## src/rtl/gfmux_pkg.sv

```systemverilog
// Shared types and helpers for the glitch-free registered channel mux.
package gfmux_pkg;

    typedef enum logic [1:0] {
        GF_IDLE   = 2'd0,
        GF_HOLD   = 2'd1,
        GF_SWITCH = 2'd2
    } gf_state_t;

    // Select width for n channels; never narrower than one bit.
    function automatic int gf_selw(input int n);
        return (n <= 1) ? 1 : $clog2(n);
    endfunction

endpackage

```

## src/rtl/gfmux_hold_cnt.sv

```systemverilog
// Loadable down-counter that times the output-freeze window of a select change.
module gfmux_hold_cnt #(
    parameter int CNTW = 2
) (
    input  logic            clk,
    input  logic            rst,
    input  logic            load,
    input  logic [CNTW-1:0] load_val,
    input  logic            en,
    output logic            zero
);

    logic [CNTW-1:0] cnt_r;

    // Load has priority; the count saturates at zero.
    always_ff @(posedge clk or posedge rst) begin
        if (rst) begin
            cnt_r <= {CNTW{1'b0}};
        end else if (load) begin
            cnt_r <= load_val;
        end else if (en && (cnt_r != {CNTW{1'b0}})) begin
            cnt_r <= cnt_r - {{(CNTW-1){1'b0}}, 1'b1};
        end else begin
            cnt_r <= cnt_r;
        end
    end

    assign zero = (cnt_r == {CNTW{1'b0}});

endmodule

```

## src/rtl/glitch_free_mux_reg.sv

```systemverilog
// Registered N-channel mux whose select changes by handshake behind a frozen-output window.
// Build option GFMUX_BLANK_EN: drive mux_out to zero while a switch is in progress.
module glitch_free_mux_reg
    import gfmux_pkg::*;
#(
    parameter int WIDTH    = 8,
    parameter int NCH      = 4,
    parameter int SELW     = gf_selw(NCH),
    parameter int HOLD_CYC = 2
) (
    input  logic                 clk,
    input  logic                 rst,
    input  logic [NCH*WIDTH-1:0] data_in,
    input  logic [SELW-1:0]      sel_in,
    input  logic                 sel_req,
    output logic                 sel_ack,
    output logic                 sel_err,
    output logic                 busy,
    output logic [SELW-1:0]      cur_sel,
    output logic [WIDTH-1:0]     mux_out,
    output logic                 mux_valid
);

    localparam int              CNTW  = $clog2(HOLD_CYC + 1);
    localparam logic [SELW:0]   NCH_V = (SELW + 1)'(NCH);
    localparam logic [CNTW-1:0] LOADV = CNTW'(HOLD_CYC - 1);

    if (HOLD_CYC < 1) begin : g_bad_hold
        $error("glitch_free_mux_reg: HOLD_CYC must be at least 1");
    end

    function automatic logic [WIDTH-1:0] pick(input logic [NCH*WIDTH-1:0] d,
                                              input logic [SELW-1:0] s);
        return d[int'(s)*WIDTH +: WIDTH];
    endfunction

    gf_state_t         state_r;
    logic [SELW-1:0]   cur_sel_r;
    logic [SELW-1:0]   pending_r;
    logic [WIDTH-1:0]  mux_out_r;
    logic              mux_valid_r;
    logic              busy_r;
    logic              sel_ack_r;
    logic              sel_err_r;

    logic              req_bad_s;
    logic              req_same_s;
    logic              req_go_s;
    logic              cnt_load_s;
    logic              cnt_en_s;
    logic              cnt_zero_s;

    // Classify the incoming request and drive the hold counter controls.
    always_comb begin
        req_bad_s  = 1'b0;
        req_same_s = 1'b0;
        req_go_s   = 1'b0;
        cnt_load_s = 1'b0;
        cnt_en_s   = 1'b0;
        if (sel_req && (state_r == GF_IDLE)) begin
            if ({1'b0, sel_in} >= NCH_V) begin
                req_bad_s = 1'b1;
            end else if (sel_in == cur_sel_r) begin
                req_same_s = 1'b1;
            end else begin
                req_go_s = 1'b1;
            end
        end else begin
            req_go_s = 1'b0;
        end
        cnt_load_s = req_go_s;
        cnt_en_s   = (state_r == GF_HOLD);
    end

    gfmux_hold_cnt #(
        .CNTW (CNTW)
    ) u_hold_cnt (
        .clk      (clk),
        .rst      (rst),
        .load     (cnt_load_s),
        .load_val (LOADV),
        .en       (cnt_en_s),
        .zero     (cnt_zero_s)
    );

    // Select-change FSM; every output is registered here.
    always_ff @(posedge clk or posedge rst) begin
        if (rst) begin
            state_r     <= GF_IDLE;
            cur_sel_r   <= {SELW{1'b0}};
            pending_r   <= {SELW{1'b0}};
            mux_out_r   <= {WIDTH{1'b0}};
            mux_valid_r <= 1'b0;
            busy_r      <= 1'b0;
            sel_ack_r   <= 1'b0;
            sel_err_r   <= 1'b0;
        end else begin
            sel_ack_r <= 1'b0;
            sel_err_r <= 1'b0;
            case (state_r)
                GF_IDLE: begin
                    mux_out_r   <= pick(data_in, cur_sel_r);
                    mux_valid_r <= 1'b1;
                    busy_r      <= 1'b0;
                    if (req_bad_s) begin
                        sel_err_r <= 1'b1;
                    end else if (req_same_s) begin
                        sel_ack_r <= 1'b1;
                    end else if (req_go_s) begin
                        pending_r   <= sel_in;
                        state_r     <= GF_HOLD;
                        busy_r      <= 1'b1;
                        mux_valid_r <= 1'b0;
`ifdef GFMUX_BLANK_EN
                        mux_out_r   <= {WIDTH{1'b0}};
`endif
                    end else begin
                        state_r <= GF_IDLE;
                    end
                end
                GF_HOLD: begin
`ifdef GFMUX_BLANK_EN
                    mux_out_r <= {WIDTH{1'b0}};
`else
                    mux_out_r <= mux_out_r;
`endif
                    if (cnt_zero_s) begin
                        state_r <= GF_SWITCH;
                    end else begin
                        state_r <= GF_HOLD;
                    end
                end
                GF_SWITCH: begin
                    cur_sel_r   <= pending_r;
                    mux_out_r   <= pick(data_in, pending_r);
                    mux_valid_r <= 1'b1;
                    busy_r      <= 1'b0;
                    sel_ack_r   <= 1'b1;
                    state_r     <= GF_IDLE;
                end
                default: begin
                    state_r     <= GF_IDLE;
                    busy_r      <= 1'b0;
                    mux_valid_r <= 1'b0;
                end
            endcase
        end
    end

    assign sel_ack   = sel_ack_r;
    assign sel_err   = sel_err_r;
    assign busy      = busy_r;
    assign cur_sel   = cur_sel_r;
    assign mux_out   = mux_out_r;
    assign mux_valid = mux_valid_r;

endmodule

```

## config.mk

```make
export PLATFORM = asap7
export DESIGN_NAME = glitch_free_mux_reg
export DESIGN_NICKNAME = d
export VERILOG_FILES = /design/src/rtl/gfmux_pkg.sv /design/src/rtl/gfmux_hold_cnt.sv /design/src/rtl/glitch_free_mux_reg.sv
export SDC_FILE = /design/constraint.sdc
export NUM_CORES = 1
export LEC_CHECK = 0
export BUFFER_PORTS_ARGS = -buffer_cell BUFx4_ASAP7_75t_R
export CELL_PAD_IN_SITES_DETAIL_PLACEMENT = 1
export CELL_PAD_IN_SITES_GLOBAL_PLACEMENT = 1
export CORE_ASPECT_RATIO = 2
export CORE_MARGIN = 2
export CORE_UTILIZATION = 40
export CORNER = BC
export DETAILED_ROUTE_END_ITERATION = 8
export GPL_TIMING_DRIVEN = 0
export PLACE_DENSITY_LB_ADDON = 0.1
export SLEW_MARGIN = 20
export SYNTH_ARGS = -nofsm -noshare
export SYNTH_HDL_FRONTEND = slang
export SYNTH_SLANG_ARGS = --single-unit
```

## constraint.sdc

```tcl
# times in ps, capacitances in fF
create_clock -name clk -period 200 [get_ports clk]
set_input_delay 30 -clock clk [delete_from_list [all_inputs] [get_ports clk]]
set_output_delay 30 -clock clk [all_outputs]
set_load 1 [all_outputs]
```

==> results of run 1 <==
## layout make-up
cell class              count  area, µm²  share of cell area [%]
flip-flops and latches     19       7.20                    23.3
clock buffers               4      0.292                   0.944
plain buffers              10       1.15                    3.73
multi-input cells         118       12.5                    40.4
repair buffers             49       5.00                    16.2
tie cells                  20      0.875                    2.83
well taps                  76       2.22                    7.18
inverters                  37       1.68                    5.43
## worst max-delay path by stage
stage	from	endpoint
5_1_grt	cur_sel[0]	cur_sel[0]
2_1_floorplan	cur_sel[0]	mux_out[3]
3_3_place_gp	pending_r[0]	mux_out[5]
6_report	cur_sel[0]	cur_sel[0]
4_1_cts	cur_sel[0]	cur_sel[0]
3_5_place_dp	pending_r[0]	mux_out[6]
## state kept, by name (all words and copies together), names as in the netlist
name	count
mux_out	8
cur_sel	2
pending_r	2
state_r	2
u_hold_cnt.cnt_r	2
busy	1
mux_valid	1
sel_ack	1
## power groups by stage
stage | registers, W | clock network, W | logic [W]
2_1_floorplan | 0.000290 | 0 | 0.000653
3_3_place_gp | 0.000298 | 0 | 0.000833
3_5_place_dp | 0.000299 | 0 | 0.000837
4_1_cts | 0.000294 | 0.0000711 | 0.000839
5_1_grt | 0.000298 | 0.0000762 | 0.000872
6_report | 0.000292 | 0.0000693 | 0.000832
## layout by cell type, fill, tap and decap left out, drive strengths merged
cell,n
AND2,9
AND3,3
AND4,1
AO21,10
AO22,4
AOI21,4
AOI211,4
BUF,63
DFFASRHQN,19
INV,37
NAND2,29
NAND3,1
NOR2,14
OA21,3
OA211,24
OA222,5
OAI21,1
OR3,3
OR4,1
TIEHI,19
TIELO,1
XOR2,2
## worst max-delay path: stages, from the launching register on
cell	delay [ps]
DFFASRHQNx1	61
BUFx3	29
INVx2	14
BUFx4	21
## metal layers
layer  wire length (µm)  track usage (%)  part of all wire [%]  vias to the layer above
M1                    -                -                     -                      743
M2                  177             8.69                    30                     1021
M3                  323             12.1                    54                       73
M4                   48             2.24                   8.1                       32
M5                   44             2.91                   7.4                        0
M6                    0                0                     0                        0
M7                    0                0                     0                        -
## cells by family (layout without fill, tap and decap cells)
logic type,after synthesis,count (layout),synth area share [%]
simple gates,61,61,24.1
flops,19,19,31.9
buf+inv,47,100,12.5
other cells,2,20,0.387
compound gates,55,55,29.7
xor+xnor,2,2,1.42
## metrics by stage
step                setup slack (ps)  util (%)  cells
floorplan                       45.3         -    204
global placement                32.6      56.9    329
detailed placement              32.0      56.9    329
CTS                             8.64      57.5    333
global route                    2.73      57.5    333
finish                          9.77      57.5    333
==> results.py, run 1 <==
metrics = {
    "run_status": {
        "status": "completed",
    },
    "worst_setup_path": {
        "reg2reg_depth": 4,
        "cp_max_fo": 10,
        "arrival_ps": 160,
        "r2r_slack_ps": 30,
        "start_kind": "flip-flop",
        "timing.rr.start": "pending_r[0]",
        "r2r-end": "mux_out[6]",
        "cp-end-kind": "output port",
        "crit_type": "reg2out",
        "required_ps": 170,
    },
    "yosys": {
        "ys_warn_count": 1,
        "yosys-top-cells-area": "DFFASRHQNx1 32%, OA211x2 12%, NAND2x1 11%, INVx1 6.6%, NOR2x1 5.4%",
        "synthCells": 186,
        "synth.distinct_cells": 28,
        "post-synth-top-area-fraction_pct": 31.9,
        "yosysMostFrequentCell": "INVx1",
        "seq_area_frac_synth_pct": 31.9,
        "async_flop_share_pct": 100,
        "ys_ff_latch": 19,
        "syn_avg_cell_area_um2": 0.121,
        "ys_top_cells_by_count": "34 x INVx1, 29 x NAND2x1, 24 x OA211x2",
        "synth_area_leader_cell": "DFFASRHQNx1",
        "synth_area_um2": 22.6,
        "ys.flop_type": "DFFASRHQNx1",
    },
    "power": {
        "finalPower_w": 0.00119,
        "ir_drop_v": 0.0155,
        "intPower_w": 0.000716,
        "power.share.clock_pct": 5.8,
        "p_seq_share_pct": 24.5,
        "p_comb_share_pct": 69.7,
        "power_density_nw_per_um2": 38700,
        "p_leak_nw": 16.2,
        "p_switching_w": 0.000477,
        "switching_share_pct": 40.0,
    },
    "grt": {
        "grt_first_pass_wirelength_um": 952,
        "grt_start_max_net_pins": 20,
        "grt_use_total_pct": 5.36,
        "grt_overflow": 0,
        "grt_pass1_vias": 1928,
    },
    "clock_network": {
        "cts_tree": "built",
        "cts.clk_slew.worst_paths_ps": 24,
        "cts_root_buf": "BUFx2",
        "cts_sinks": 19,
        "clk_latency_ps": 33,
        "hold_buffers": 0,
        "cts_htree_levels": 1,
        "cts_resized": 0,
        "postCtsSetupBuffers": 0,
        "cts.path.max_buffers": 2,
        "numCtsBuffers": 3,
    },
    "drt": {
        "wl_um": 594,
        "first_pass_iters": 2,
        "drcViolationCount": 0,
        "ant_nets": 0,
        "wl_per_cell_um": 1.78,
        "viasPerCell": 5.61,
        "drt_iter0_drc": 39,
        "vias": 1869,
    },
    "sta": {
        "max_freq_mhz": 5260,
        "worstMarginPinSlew_ps": 115,
        "period_share_pct": 95.1,
        "grt_setup_unrepaired": "false",
        "clock_skew_ps": 2.96,
        "hold_viol": 0,
        "min_period_ps": 190,
        "whs_ps": 14.7,
        "setup_viol": 0,
        "max-slew-margin-rel_pct": 64.1,
        "setup_tns_ps": 0,
        "maxSlewViolCount": 0,
    },
    "cells_and_area": {
        "final_area_um2": 30.9,
        "area_delta_synth_final_pct": 36.7,
        "fillerInstances": 417,
        "drive_above_1_share_pct": 43.6,
        "nNetsFinal": 295,
        "diodes": 0,
    },
    "placed_design": {
        "place.gp.congestion": 0.528,
        "numPortBuffers": 49,
        "dpl-instance-area_um2": 30.6,
        "place_hpwl_um": 502,
    },
    "floorplanning": {
        "num_rows": 38,
        "core_um2": 53.7,
        "dieArea_um2": 136,
        "io_pins": 51,
        "die_h_um": 14.6,
        "dieWidth_um": 9.31,
        "start_util_pct": 42.0,
    },
    "min_path": {
        "min_path_cells": 2,
        "worstHoldStart": "sel_in[0]",
        "hp-class": "in2reg",
        "min_to": "pending_r[0]",
    },
    "job": {
        "maxCapViolations": 0,
    },
}
Note: power is estimated with default switching activity, not from simulation.
==> run 2, diff against run 1 <==
==> constraint.sdc (replaced) <==
# times in ps, capacitances in fF
create_clock -name clk -period 185 [get_ports clk]
set_input_delay 27.75 -clock clk [delete_from_list [all_inputs] [get_ports clk]]
set_output_delay 27.75 -clock clk [all_outputs]
set_load 1 [all_outputs]
==> run 2 against run 1 <==
Compared with the run above: sequential cell count unchanged; critical path depth unchanged; wire length increased by 0.84%; sequential share of layout area decreased by 0.066 points; power increased by 8.6%; clock power increased by 9.4%; final area increased by 0.28%; hold slack got worse by 2.9 ps; setup slack improved by 4.6 ps; combinational power increased by 9.4%; clock skew increased by 0.20 ps; die area unchanged.
==> results.py, run 2 (synthesis results as in run 1) <==
metrics = {
    "worst_setup_path": {
        "arrival_ps": 143,
        "crit_type": "reg2out",
        "worst-path-stages": 3,
        "path_cells": "BUFx3 -> INVx2 -> BUFx4",
        "cp_top_family": "buffers and inverters",
        "required_ps": 157,
        "cp_num_buf_inv": 3,
        "cp-end-kind": "output port",
        "reg2reg_depth": 4,
        "start_kind": "flip-flop",
        "cp_slowest_cell": "DFFASRHQNx1",
        "slowest_delay_ps": 48,
        "cp_max_fo": 10,
    },
    "clock_network": {
        "cts.path.max_buffers": 2,
        "cts_root_buf": "BUFx2",
        "cts_resized": 0,
        "cts_tree": "built",
        "cts_htree_levels": 1,
        "cts.clk_slew.worst_paths_ps": 25,
        "cts_sinks": 19,
        "postCtsSetupBuffers": 1,
        "clk_latency_ps": 33,
        "numCtsBuffers": 3,
        "hold_buffers": 0,
    },
    "cells_and_area": {
        "diodes": 0,
        "largest_reg_flops": 8,
        "fin_util_pct": 57.6,
        "nNetsFinal": 296,
        "final_common_cell": "BUFx4",
        "area_delta_synth_final_pct": 37.1,
        "final_cell_mix": "49 x BUFx4, 34 x INVx1, 29 x NAND2x1, 24 x OA211x2",
        "fillerInstances": 418,
        "drive_above_1_share_pct": 43.8,
    },
    "drt": {
        "viasPerCell": 5.64,
        "drcViolationCount": 0,
        "wl_m2_um": 173,
        "first_pass_iters": 2,
        "wl_per_cell_um": 1.79,
        "drt_iter0_drc": 41,
        "m3_length_um": 327,
        "wl_um": 599,
        "route.m4.wl_um": 53,
        "ant_nets": 0,
        "vias": 1885,
    },
    "sta": {
        "period_share_pct": 92.3,
        "min_period_ps": 171,
        "setup_viol": 0,
        "clock_skew_ps": 3.16,
        "setup_tns_ps": 0,
        "maxSlewViolCount": 0,
        "grt_setup_unrepaired": "false",
        "fin_ws_ps": 14.3,
        "worstMarginPinSlew_ps": 118,
        "max_freq_mhz": 5860,
        "hold_viol": 0,
        "max-slew-margin-rel_pct": 63.2,
    },
    "min_path": {
        "min_path_cells": 2,
        "hp-class": "in2reg",
    },
    "grt": {
        "grt_use_total_pct": 5.39,
        "grt_start_max_net_pins": 20,
        "grt_overflow": 0,
        "grt_pass1_vias": 1937,
        "grt_first_pass_wirelength_um": 957,
    },
    "power": {
        "p_switching_w": 0.000517,
        "switching_share_pct": 39.9,
        "ir_drop_v": 0.0169,
        "p_leak_nw": 16.2,
        "finalPower_w": 0.00130,
        "p_seq_share_pct": 24.0,
        "power.share.clock_pct": 5.8,
        "p_comb_share_pct": 70.2,
        "intPower_w": 0.000779,
        "power_density_nw_per_um2": 41900,
    },
    "floorplanning": {
        "dieWidth_um": 9.31,
        "io_pins": 51,
        "start_util_pct": 42.0,
        "die_h_um": 14.6,
        "num_rows": 38,
        "dieArea_um2": 136,
        "core_um2": 53.7,
    },
    "placed_design": {
        "post-place-ws_ps": 17.0,
        "place_hpwl_um": 502,
        "place.gp.congestion": 0.528,
        "numPortBuffers": 49,
    },
    "run_status": {
        "status": "completed",
    },
    "job": {
        "maxCapViolations": 0,
    },
}
==> run 2: path summary, 6_finish.rpt <==
kind	start	endpoint	slack, ps
worst max-delay path	cur_sel[0]	cur_sel[0]	14
worst min-delay path	sel_in[0]	pending_r[0]	12
worst max register to register	pending_r[0]	mux_out[6]	14
worst min register to register	u_hold_cnt.cnt_r[1]	u_hold_cnt.cnt_r[1]	45
max in group asynchronous	rst	u_hold_cnt.cnt_r[1]	140
min in group asynchronous	rst	mux_valid	21
==> run 2: final cells by class <==
cell class                      instances  area [µm²]  area share [%]
Timing Repair Buffer                   50        5.09            16.4
Multi-Input combinational cell        118        12.5            40.3
Clock buffer                            4       0.292           0.942
Tie cell                               20       0.875            2.82
Buffer                                 10        1.15            3.72
Tap cell                               76        2.22            7.16
Inverter                               37        1.68            5.41
Sequential cell                        19        7.20            23.3
==> run 2: per-layer routing <==
| metal | track usage (%) | part of all wire (%) |
|---|---|---|
| M2 | 8.69 | 29 |
| M3 | 12.2 | 55 |
| M4 | 2.24 | 8.8 |
| M5 | 2.91 | 7.3 |
| M6 | 0 | 0 |
| M7 | 0 | 0 |
==> run 2: power by group through the flow <==
stage	Combinational, W	Clock [W]	Sequential (W)
CTS	0.000918	0.0000768	0.000312
detailed placement	0.000905	0	0.000323
finish	0.000910	0.0000758	0.000311
global route	0.000955	0.0000823	0.000317
floorplan	0.000705	0	0.000313
global placement	0.000901	0	0.000322
==> run 2: per-stage QoR <==
step                area, µm²  hold WS, ps  instances
floorplan                23.4         32.6        204
global placement         30.6         44.5        329
detailed placement       30.6         45.3        329
CTS                      31.0         11.8        334
global route             31.0         10.1        334
finish                   31.0         11.9        334
==> run 3, diff against run 2 <==
--- a/config.mk
+++ b/config.mk
@@ -6,10 +6,9 @@
 export NUM_CORES = 1
 export LEC_CHECK = 0
 export BUFFER_PORTS_ARGS = -buffer_cell BUFx4_ASAP7_75t_R
-export CELL_PAD_IN_SITES_DETAIL_PLACEMENT = 1
+export CELL_PAD_IN_SITES_DETAIL_PLACEMENT = 0
 export CELL_PAD_IN_SITES_GLOBAL_PLACEMENT = 1
-export CORE_ASPECT_RATIO = 2
-export CORE_MARGIN = 2
+export CORE_MARGIN = 1
 export CORE_UTILIZATION = 40
 export CORNER = BC
 export DETAILED_ROUTE_END_ITERATION = 8
==> run 3 against run 2 <==
Compared with the run above: clock skew fell by 0.096 ps; largest power group unchanged; wire length fell by 12%; via count fell by 0.16%; register-to-register slack got worse by 3 ps; sequential share of layout area rose by 0.37 points; setup slack got worse by 2.7 ps; largest cell class unchanged.
==> results.py, run 3 (synthesis results as in run 1) <==
metrics = {
    "run_status": {
        "status": "completed",
    },
    "sta": {
        "min_period_ps": 173,
        "grt_setup_unrepaired": "false",
        "clock_skew_ps": 3.07,
        "fin_ws_ps": 11.7,
        "maxSlewViolCount": 0,
        "worstMarginPinSlew_ps": 118,
        "setup_viol": 0,
        "setup_tns_ps": 0,
        "hold_viol": 0,
        "max-slew-margin-rel_pct": 63.0,
        "max_freq_mhz": 5770,
        "period_share_pct": 93.7,
        "whs_ps": 12.6,
    },
    "worst_setup_path": {
        "path_cells": "INVx1 -> OA211x2 -> NOR2x1 -> OA222x2",
        "slowest_delay_ps": 65,
        "r2r_slack_ps": 12,
        "cp_max_fo": 8,
        "required_ps": 208,
        "cp_top_family": "flip-flops",
        "cp-end-kind": "flip-flop",
        "arrival_ps": 196,
        "cp_num_buf_inv": 1,
        "crit_type": "reg2reg",
        "start_kind": "flip-flop",
        "cp_slowest_cell": "DFFASRHQNx1",
    },
    "power": {
        "power_density_nw_per_um2": 43600,
        "ir_drop_v": 0.00746,
        "p_leak_nw": 16.4,
    },
    "grt": {
        "grt_pass1_vias": 1850,
        "grt_overflow": 0,
        "grt_start_max_net_pins": 20,
        "grt_use_total_pct": 7.45,
        "grt_first_pass_wirelength_um": 846,
    },
    "floorplanning": {
        "num_rows": 27,
        "core_um2": 54.3,
        "io_pins": 51,
        "start_util_pct": 41.6,
        "dieArea_um2": 90.5,
        "die_h_um": 9.51,
        "dieWidth_um": 9.51,
    },
    "clock_network": {
        "cts_resized": 0,
        "cts.clk_slew.worst_paths_ps": 24,
        "numCtsBuffers": 3,
        "cts_tree": "built",
        "cts_htree_levels": 1,
        "cts_root_buf": "BUFx2",
        "cts_sinks": 19,
        "clk_latency_ps": 34,
        "cts.path.max_buffers": 2,
    },
    "drt": {
        "drcViolationCount": 0,
        "vias": 1882,
        "ant_nets": 0,
        "viasPerCell": 6.03,
        "wl_um": 525,
        "drt_iter0_drc": 27,
        "first_pass_iters": 2,
        "wl_per_cell_um": 1.68,
    },
    "cells_and_area": {
        "nNetsFinal": 296,
        "final_area_um2": 30.5,
        "diodes": 0,
        "fillerInstances": 308,
        "drive_above_1_share_pct": 43.8,
        "final_common_cell": "BUFx4",
        "fin_util_pct": 56.1,
        "final_cell_mix": "49 x BUFx4, 34 x INVx1, 29 x NAND2x1, 24 x OA211x2",
        "largest_reg_flops": 8,
        "area_delta_synth_final_pct": 35.0,
    },
    "placed_design": {
        "place_hpwl_um": 397,
        "post-place-ws_ps": 15.6,
        "numPortBuffers": 49,
        "dpl-instance-area_um2": 29.9,
        "place.gp.congestion": 0.517,
    },
    "job": {
        "maxCapViolations": 0,
    },
    "min_path": {
        "hp-class": "in2reg",
    },
}
==> run 3: cell count changes in the layout (fill, tap and decap cells not counted) <==
| cell | previous run | this run |
|---|---|---|
| BUFx2 | 9 | 8 |
| BUFx12 | 0 | 1 |
==> run 3: final cells by class <==
type	count	area, µm²	share of cell area [%]
multi-input cells	118	12.5	40.9
flip-flops and latches	19	7.20	23.6
repair buffers	50	5.09	16.7
inverters	37	1.68	5.50
plain buffers	10	1.15	3.78
tie cells	20	0.875	2.87
clock buffers	4	0.452	1.48
well taps	54	1.57	5.16
==> run 3: worst paths after layout <==
kind                                      from                   to  cells after the start
min                                  sel_in[0]         pending_r[0]                      2
max                               pending_r[0]           mux_out[3]                      4
min reg2reg                u_hold_cnt.cnt_r[1]  u_hold_cnt.cnt_r[1]                      1
max reg2reg                       pending_r[0]           mux_out[3]                      4
min in group asynchronous                  rst           mux_out[3]                      2
max in group asynchronous                  rst           mux_out[0]                      2
==> run 3: metal layers <==
metal  up-vias  part of all wire (%)  GRT usage (%)  routed length (µm)
M7           -                     0              0                   0
M6           0                     0              0                   0
M5           0                   4.0           2.50                  21
M4          23                   9.7           2.66                  51
M3         103                    45           14.2                 237
M2        1011                    41           17.1                 215
M1         745                     -              -                   -
==> run 3: timing repair <==
item / 4_1_cts / 5_1_grt
hold buffers: 0 / 0
setup buffers: 1 / 0
endpoints found under the setup margin: 1 / 0
==> run 3: where the power goes <==
group	switching [W]	internal (W)	total (W)
clock network	0.0000502	0.0000585	0.000109
logic	0.000424	0.000488	0.000912
registers	0.0000480	0.000262	0.000310
==> run 3: through the flow <==
step / power, W / instances
6_report: 0.00133 / 312
5_1_grt: 0.00138 / 312
4_1_cts: 0.00134 / 312
3_5_place_dp: 0.00122 / 307
3_3_place_gp: 0.00122 / 307
2_1_floorplan: 0.00102 / 204
